`src/rtl/clk_div_prog.sv`:
```
// Runtime-programmable clock divider with 50% duty for any divisor 2..2^WIDTH-1.
// Odd divisors gain half-cycle resolution from a falling-edge copy of the phase flop.
module clk_div_prog #(
  parameter int WIDTH     = 8,
  parameter int DIV_RESET = 4
) (
  input  logic             clk_in,
  input  logic             rst_n,
  input  logic             en,
  input  logic [WIDTH-1:0] div_val,
  input  logic             div_load,
  output logic             div_ack,
  output logic             load_err,
  output logic [WIDTH-1:0] div_cur,
  output logic             tick,
  output logic             clk_out
);

  typedef enum logic [0:0] {
    IDLE = 1'b0,
    RUN  = 1'b1
  } state_t;

  localparam logic [WIDTH-1:0] ZERO_C    = {WIDTH{1'b0}};
  localparam logic [WIDTH-1:0] ONE_C     = {{(WIDTH-1){1'b0}}, 1'b1};
  localparam logic [WIDTH-1:0] DIV_RST_C = DIV_RESET[WIDTH-1:0];

  // ceil(d/2) at WIDTH+1 bits so d = 2^WIDTH-1 cannot overflow
  function automatic logic [WIDTH:0] half_thr(input logic [WIDTH-1:0] d);
    logic [WIDTH:0] sum;
    sum = {1'b0, d} + {{WIDTH{1'b0}}, 1'b1};
    return {1'b0, sum[WIDTH:1]};
  endfunction

  state_t           state_r, state_s;
  logic [WIDTH-1:0] cnt_r, cnt_s;
  logic [WIDTH-1:0] cnt_inc_s;
  logic             q_p_r, q_p_s;
  logic             q_n_r;
  logic             tick_r, tick_s;
  logic [WIDTH-1:0] div_cur_r, div_cur_s;
  logic             odd_r, odd_s;
  logic [WIDTH-1:0] pend_div_r, pend_div_s;
  logic             pend_valid_r, pend_valid_s;
  logic             div_ack_r, div_ack_s;
  logic             load_err_r, load_err_s;
  logic             apply_s;
  logic             legal_s;

  // Next-state, counter, phase and divisor-handshake logic
  always_comb begin
    state_s      = state_r;
    cnt_s        = cnt_r;
    q_p_s        = q_p_r;
    tick_s       = 1'b0;
    apply_s      = 1'b0;
    cnt_inc_s    = cnt_r + ONE_C;
    legal_s      = |div_val[WIDTH-1:1];
    case (state_r)
      IDLE: begin
        if (en) begin
          state_s = RUN;
          cnt_s   = ZERO_C;
          q_p_s   = 1'b1;
          tick_s  = 1'b1;
          apply_s = pend_valid_r;
        end else begin
          cnt_s = ZERO_C;
          q_p_s = 1'b0;
        end
      end
      RUN: begin
        if (cnt_r == (div_cur_r - ONE_C)) begin
          if (en) begin
            cnt_s   = ZERO_C;
            q_p_s   = 1'b1;
            tick_s  = 1'b1;
            apply_s = pend_valid_r;
          end else begin
            state_s = IDLE;
            cnt_s   = ZERO_C;
            q_p_s   = 1'b0;
          end
        end else begin
          cnt_s = cnt_inc_s;
          q_p_s = ({1'b0, cnt_inc_s} < half_thr(div_cur_r));
        end
      end
      default: begin
        state_s = IDLE;
        cnt_s   = ZERO_C;
        q_p_s   = 1'b0;
      end
    endcase

    // The pending value seen by apply is the one registered before this edge,
    // so a load on the boundary cycle waits for the next boundary.
    if (apply_s) begin
      div_cur_s = pend_div_r;
      odd_s     = pend_div_r[0];
    end else begin
      div_cur_s = div_cur_r;
      odd_s     = odd_r;
    end

    if (div_load && legal_s) begin
      pend_div_s   = div_val;
      pend_valid_s = 1'b1;
    end else if (apply_s) begin
      pend_div_s   = pend_div_r;
      pend_valid_s = 1'b0;
    end else begin
      pend_div_s   = pend_div_r;
      pend_valid_s = pend_valid_r;
    end

    div_ack_s  = apply_s;
    load_err_s = div_load && !legal_s;
  end

  // Rising-edge state and output registers
  always_ff @(posedge clk_in or negedge rst_n) begin
    if (!rst_n) begin
      state_r      <= IDLE;
      cnt_r        <= ZERO_C;
      q_p_r        <= 1'b0;
      tick_r       <= 1'b0;
      div_cur_r    <= DIV_RST_C;
      odd_r        <= DIV_RST_C[0];
      pend_div_r   <= DIV_RST_C;
      pend_valid_r <= 1'b0;
      div_ack_r    <= 1'b0;
      load_err_r   <= 1'b0;
    end else begin
      state_r      <= state_s;
      cnt_r        <= cnt_s;
      q_p_r        <= q_p_s;
      tick_r       <= tick_s;
      div_cur_r    <= div_cur_s;
      odd_r        <= odd_s;
      pend_div_r   <= pend_div_s;
      pend_valid_r <= pend_valid_s;
      div_ack_r    <= div_ack_s;
      load_err_r   <= load_err_s;
    end
  end

  // Falling-edge copy of the phase flop for the extra half cycle on odd divisors
  always_ff @(negedge clk_in or negedge rst_n) begin
    if (!rst_n) begin
      q_n_r <= 1'b0;
    end else begin
      q_n_r <= q_p_r;
    end
  end

  // odd_r only changes at a period start, when both q_p_r and q_n_r are low
  assign clk_out  = odd_r ? (q_p_r & q_n_r) : q_p_r;
  assign tick     = tick_r;
  assign div_cur  = div_cur_r;
  assign div_ack  = div_ack_r;
  assign load_err = load_err_r;

endmodule
```
`config.mk`:
```
export PLATFORM = asap7
export DESIGN_NAME = clk_div_prog
export DESIGN_NICKNAME = d
export VERILOG_FILES = /design/src/rtl/clk_div_prog.sv
export SDC_FILE = /design/constraint.sdc
export NUM_CORES = 1
export LEC_CHECK = 0
export ABC_AREA = 1
export ABC_CLOCK_PERIOD_IN_PS = 630
export BUFFER_PORTS_ARGS = -buffer_cell BUFx2_ASAP7_75t_R
export CAP_MARGIN = 40
export CORE_MARGIN = 0.75
export CORE_UTILIZATION = 54
export CORNER = BC
export CTS_CLUSTER_SIZE = 25
export DETAILED_ROUTE_END_ITERATION = 7
export GPL_ROUTABILITY_DRIVEN = 0
export PLACE_DENSITY_LB_ADDON = 0.3
export SETUP_SLACK_MARGIN = 50.0
export SKIP_CTS_REPAIR_TIMING = 1
export SLEW_MARGIN = 20
export SYNTH_ARGS = -nofsm -noshare
export SYNTH_HDL_FRONTEND = slang
export SYNTH_SLANG_ARGS = --single-unit
```
`constraint.sdc`:
```
# times in ps, capacitances in fF
create_clock -name clk_in -period 630 [get_ports clk_in]
set_input_delay 126 -clock clk_in [delete_from_list [all_inputs] [get_ports clk_in]]
set_output_delay 126 -clock clk_in [all_outputs]
set_load 0.5 [all_outputs]
```
# Yosys cells after proc, flatten, opt, wreduce, memory -nomap -nowiden
# Index checks and enable logic that the tools add are counted.
dict set report totals {
  ff_bits 32
  elab_cells 38
  out_inout_bits 12
}
dict set report op_classes {
  addsub 3
  n_reduce_logical 5
  magnitude_cmp 1
  n_bitwise 2
  muxes 15
  eq_ne 1
}
# cell count
set op_table {}
lappend op_table {{$pmux 8 s2} 1}
lappend op_table {{$add 8x1->9 const B} 1}
lappend op_table {{$mux 1} 9}
lappend op_table {{$add 8x1->8 const B} 1}
lappend op_table {{$eq 8x8->1} 1}
lappend op_table {{$lt 8x8->1} 1}
lappend op_table {{$mux 8} 1}
lappend op_table {{$pmux 1 s2} 4}
lappend op_table {{$sub 8x1->8 const B} 1}
lappend op_table {{$reduce_or 7->1} 1}
lappend op_table {{$logic_and 1x1->1} 2}
lappend op_table {{$reduce_bool 2->1} 1}
lappend op_table {{$and 1x1->1} 1}
lappend op_table {{$logic_not 1->1} 1}
lappend op_table {{$not 1->1} 1}

# Logic depth before layout (Yosys ltp)
# Gate-level depths: netlist (run 1).
dict set report depth {
  word_depth 6
  mapped_depth 13
  mapped_depth_nobuf 11
}

==> impl_metrics.ini, run 1 <==
[synthesis]
synth_seq_area_share_pct = 35.3
synth_top_cell_area_share_pct = 35.3
synth_top_flop_cell = DFFASRHQNx1_ASAP7_75t_R
synthCells = 249
postSynth.asyncResetShare_pct = 100
mean_instance_size_in_the_synthesized_netlist_um2 = 0.134
synth.yosys.warnings = 1
netlist.top_cell.by_area = DFFASRHQNx1_ASAP7_75t_R
ys_top_cells_by_count = INVx1_ASAP7_75t_R, NOR2x1_ASAP7_75t_R, DFFASRHQNx1_ASAP7_75t_R, NAND2x1_ASAP7_75t_R, OAI21x1_ASAP7_75t_R
most_repeated_cell_in_the_gate_level_netlist_after_synthesis = INVx1_ASAP7_75t_R
post_synthesis_instance_area_um2 = 33.3
synth_cell_types = 26
ys_seq_elements = 31
post_synth_main_area_contributors = DFFASRHQNx1_ASAP7_75t_R, NOR2x1_ASAP7_75t_R, XOR2x2_ASAP7_75t_R

[clock_tree]
cts.clk_slew.worst_paths_ps = 22
ctsRootBufferMaster = BUFx2_ASAP7_75t_R
htree_num_levels = 2
clock-sinks = 31
clk_path_buf_depth = 2
cts_buffers = 5
clock_latency_ps = 41
cts_tree = built

[critical_path]
start_kind = flop
worst-endpoint-arrival_ps = 424
timing_worst_setup_path_type = flop to output pin
critical_path.endpoint_type = output pin
timing.critical_path.fanout_max = 1
required_ps = 504

[cells_and_area]
post_route_cells_drive_above_1_share_pct = 25.8
seq_area_um2 = 11.8
antenna-diode-count = 0
layout.filler_cells = 345
design.final.nets = 313
stdcell_count = 358
area_delta_synth_final_pct = 13.1
multi_input_area_um2 = 18.5
utilization_pct = 63.6

[floorplan]
die_height_um = 9.35
floorplan.initialDensity_pct = 56.2
die_boundary_width_um = 9.35
io_pins = 24
core-area_um2 = 59.2
fp.dieArea_um2 = 87.4
rows = 28

[min_path]
timing.hold.worst.class = flop to flop

[pwr]
power_density_nw_per_um2 = 13500
peak_supply_drop_v = 0.00214
power.leakage_nw = 19.1

[drt]
highest-signal-layer = M5
wire_per_inst_um = 1.34
dr_wl_m3_um = 259
drt-pass1-iter-count = 2
dr_iter_0_viols = 15
route.antenna.remaining_nets = 0
routedLengthm2_um = 179
wl_m4_um = 23
postRouteWirelength_um = 478
viasPerCell = 5.68
route.vias.total = 2032
route.detailed.drc = 0

[place]
dp_cells = 350
place_hpwl_um = 391
detailedPlace.worstSlack_ps = 127
portBuffers = 23

[sta]
setup_viol = 0
timing.setup.tns_ps = 0
grt_setup_unrepaired = false
worst-slew-pin-transition_ps = 106
hold_violations = 0
postLayoutSetupSlackWorst_ps = 79.8
timing.final.max_slew_violations = 0
worst_slew_margin_rel_pct = 66.8
final.setup_skew_ps = 7.30

[global_routing]
track_usage_pct = 7.28
grt_first_pass_wirelength_um = 814
grt_max_degree = 32
vias_in_the_first_global_route = 1999
globalRoute.totalOverflow = 0

[status]
status = completed

[flow_run]
max_cap_violations = 0
==> final cells by class <==
| cell class | count | area share, % |
|---|---|---|
| Multi-Input combinational cell | 164 | 49.3 |
| Sequential cell | 31 | 31.2 |
| Inverter | 44 | 5.34 |
| Timing Repair Buffer | 23 | 4.45 |
| Tap cell | 56 | 4.34 |
| Tie cell | 31 | 3.60 |
| Clock buffer | 7 | 1.47 |
| Clock inverter | 2 | 0.310 |
==> flip-flops by register name (all words and copies together) (netlist names) <==
name and cells:
pend_div_r 8, pend_valid_r 1, div_cur 8, tick 1
q_n_r 1, div_ack 1, state_r 1, load_err 1
q_p_r 1, cnt_r 8
==> final timing paths <==
kind / slack, ps / start / depth (start not counted) / to
max: 80 / q_n_r / 2 / clk_out
min: 54 / pend_div_r[7] / 2 / pend_div_r[7]
max reg2reg: 251 / q_p_r / 1 / q_n_r
min reg2reg: 54 / pend_div_r[7] / 2 / pend_div_r[7]
max in group asynchronous: 202 / rst_n / 1 / q_n_r
min in group asynchronous: 99 / rst_n / 1 / div_ack
==> cells by family after synthesis <==
logic type | after synthesis | synth area share, %
DFF | 31 | 35.3
buffers and inverters | 53 | 8.81
other | 1 | 0.131
xor gates and xnor gates | 20 | 9.64
and+or+nand+nor | 98 | 31.1
AOI/OAI and AO/OA | 46 | 15.0
==> where the power goes <==
| group | switching [mW] | leakage [nW] | total (mW) | internal (mW) |
|---|---|---|---|---|
| clock network | 0.0266 | 0.413 | 0.0443 | 0.0177 |
| registers | 0.0332 | 3.49 | 0.129 | 0.0960 |
| logic | 0.182 | 15.2 | 0.334 | 0.152 |
==> stage by stage <==
step / hold slack (ps) / cell area (um^2) / total power [mW]
final: 53.6 / 37.6 / 0.507
after detailed placement: 53.0 / 37.0 / 0.467
after global routing: 55.1 / 37.6 / 0.529
after CTS: 53.7 / 37.6 / 0.510
after global placement: 52.9 / 37.0 / 0.463
after floorplan: 51.0 / 34.6 / 0.439
==> layer usage <==
metal,global-route usage (%),up-vias
M7,0,-
M6,0,0
M5,2.26,0
M4,1.69,22
M3,16.6,69
M2,14.5,1103
M1,-,838
==> worst max-delay path, stage by stage, from the launching register on <==
cell and delay, ps:
DFFASRHQNx1_ASAP7_75t_R 41, AOI21x1_ASAP7_75t_R 9, BUFx2_ASAP7_75t_R 14
==> cells in the final DEF (no fill, tap or decap) <==
master                   synthesis  layout
BUFx2_ASAP7_75t_R                4      29
NOR3x1_ASAP7_75t_R               3       3
AND2x2_ASAP7_75t_R               7       7
OA21x2_ASAP7_75t_R               2       2
OR5x1_ASAP7_75t_R                1       1
BUFx4f_ASAP7_75t_R               0       1
AOI22x1_ASAP7_75t_R              1       1
NOR2x2_ASAP7_75t_R               2       2
OR2x2_ASAP7_75t_R                1       1
NAND2x2_ASAP7_75t_R              9       9
AO21x1_ASAP7_75t_R              14      14
INVx3_ASAP7_75t_R                0       1
NAND2x1_ASAP7_75t_R             24      24
TIEHIx1_ASAP7_75t_R              1      31
NAND3x1_ASAP7_75t_R             12      12
OAI21x1_ASAP7_75t_R             19      19
NOR2x1_ASAP7_75t_R              33      33
INVx1_ASAP7_75t_R               39      39
INVx2_ASAP7_75t_R                6       6
XNOR2x2_ASAP7_75t_R              3       3
AND3x1_ASAP7_75t_R               4       4
DFFASRHQNx1_ASAP7_75t_R         31      31
XOR2x2_ASAP7_75t_R              17      17
AOI21x1_ASAP7_75t_R              9       9
OAI22x1_ASAP7_75t_R              1       1
OR3x1_ASAP7_75t_R                1       1
OR4x1_ASAP7_75t_R                1       1
Power figures use the tool's default switching activity.
==> inputs of run 2 (changes only) <==
Settings changed: CORE_UTILIZATION 54 to 50.
==> run 2 against run 1 <==
  * Global-route usage fell by 0.055 points
  * Register-to-register slack barely moved
  * Hold slack worse by 0.39 ps
  * Cell count increased by 0.84%
  * First-iteration DRC count grew 53%
  * Flip-flop and latch count stayed put
  * Clock power rose by 17%
  * Clock-buffer cell count is 1 higher
  * Via count fell by 1.6%
  * Clock skew shrank 0.60 ps
==> impl_metrics.ini, run 2 (synthesis gave the netlist of run 1 again) <==
[min_path]
timing.hold.worst.class = flop to flop

[critical_path]
worst-endpoint-arrival_ps = 423
timing.critical_path.fanout_max = 1
critical_path.endpoint_type = output pin
timing_worst_setup_path_type = flop to output pin
required_ps = 504
start_kind = flop

[cells_and_area]
layout_common_cells = INVx1_ASAP7_75t_R, NOR2x1_ASAP7_75t_R, DFFASRHQNx1_ASAP7_75t_R, TIEHIx1_ASAP7_75t_R, BUFx2_ASAP7_75t_R
antenna-diode-count = 0
layout.cells.most_common = INVx1_ASAP7_75t_R
area_delta_synth_final_pct = 13.9
layout.filler_cells = 362
stdcell_count = 361
design.final.nets = 314
post_route_cells_drive_above_1_share_pct = 26.1

[clock_tree]
cts_buffers = 5
clock-sinks = 31
ctsRootBufferMaster = BUFx2_ASAP7_75t_R
cts_tree = built
clock_latency_ps = 41
cts.clk_slew.worst_paths_ps = 22
htree_num_levels = 2
clk_path_buf_depth = 2

[drt]
drt-pass1-iter-count = 4
route.antenna.remaining_nets = 0
viasPerCell = 5.54
postRouteWirelength_um = 481
route.detailed.drc = 0
dr_iter_0_viols = 23
wire_per_inst_um = 1.33
route.vias.total = 1999

[sta]
setup_viol = 0
grt_setup_unrepaired = false
worst_slew_margin_rel_pct = 72.5
worst-slew-pin-transition_ps = 87.9
timing.setup.tns_ps = 0
final.setup_skew_ps = 6.71
timing.final.max_slew_violations = 0
hold_violations = 0

[pwr]
power_density_nw_per_um2 = 13600
power_report.internal_total_mw = 0.274
power.leakage_nw = 19.3
p_switching_mw = 0.240
p_comb_share_pct = 64.9
netSwitchingFraction_pct = 46.7
share_clk_of_total_power_pct = 10.1
peak_supply_drop_v = 0.00266
seqPwrFrac_pct = 25.1

[floorplan]
io_pins = 24
core-area_um2 = 63.4
die_height_um = 9.66
fp.dieArea_um2 = 93.3
rows = 29
die_boundary_width_um = 9.66
floorplan.initialDensity_pct = 52.5

[place]
place_hpwl_um = 388
portBuffers = 23
dp_cells = 353

[flow_run]
max_cap_violations = 0

[global_routing]
globalRoute.totalOverflow = 0
grt_first_pass_wirelength_um = 837
grt_max_degree = 31
track_usage_pct = 7.22
vias_in_the_first_global_route = 1982

[status]
status = completed
## run 2: worst max-delay path, stage by stage (launching register included)
cell and delay [ps]:
DFFASRHQNx1_ASAP7_75t_R 41, AOI21x1_ASAP7_75t_R 9, BUFx2_ASAP7_75t_R 14
## run 2: metal layers
| metal | global-route usage [%] | up-vias | routed length (um) |
|---|---|---|---|
| M7 | 0 | - | 0 |
| M6 | 0 | 0 | 0 |
| M5 | 1.90 | 0 | 12 |
| M4 | 2.13 | 20 | 23 |
| M3 | 15.3 | 64 | 257 |
| M2 | 15.7 | 1075 | 187 |
| M1 | - | 840 | - |
## run 2: through the flow
step	worst slack, ps	util (%)	cell area, um^2	power (mW)	hold slack [ps]
after floorplan	143	-	34.6	0.439	51.0
after global placement	128	58.6	37.2	0.464	53.1
after detailed placement	127	58.6	37.2	0.468	53.0
after CTS	79.5	59.8	37.9	0.518	53.6
after global routing	73.5	59.8	37.9	0.537	54.8
final	80.8	59.8	37.9	0.514	53.2
## run 2: worst paths after layout
check / end / start / slack (ps) / depth (start not counted)
min reg2reg: div_cur[2] / pend_div_r[2] / 53 / 3
max: clk_out / q_n_r / 81 / 2
max in group asynchronous: q_n_r / rst_n / 229 / 1
min: div_cur[2] / pend_div_r[2] / 53 / 3
max reg2reg: q_n_r / q_p_r / 251 / 1
min in group asynchronous: div_ack / rst_n / 106 / 2
## run 2: final cells by class
cell class	count	area, um^2	area share, %
multi-input cells	164	18.5	48.9
flip-flops and latches	31	11.8	31.0
tie cells	31	1.36	3.58
clock buffers	8	0.744	1.96
repair buffers	24	1.76	4.65
clock inverters	1	0.0437	0.115
well taps	58	1.69	4.46
inverters	44	2.01	5.31
## run 2: power groups by stage
stage | Sequential [mW] | Combinational (mW) | Clock, mW
floorplan | 0.122 | 0.316 | 0.000868
global route | 0.131 | 0.351 | 0.0545
CTS | 0.129 | 0.337 | 0.0523
detailed placement | 0.131 | 0.336 | 0.000868
global placement | 0.131 | 0.332 | 0.000868
finish | 0.129 | 0.333 | 0.0517
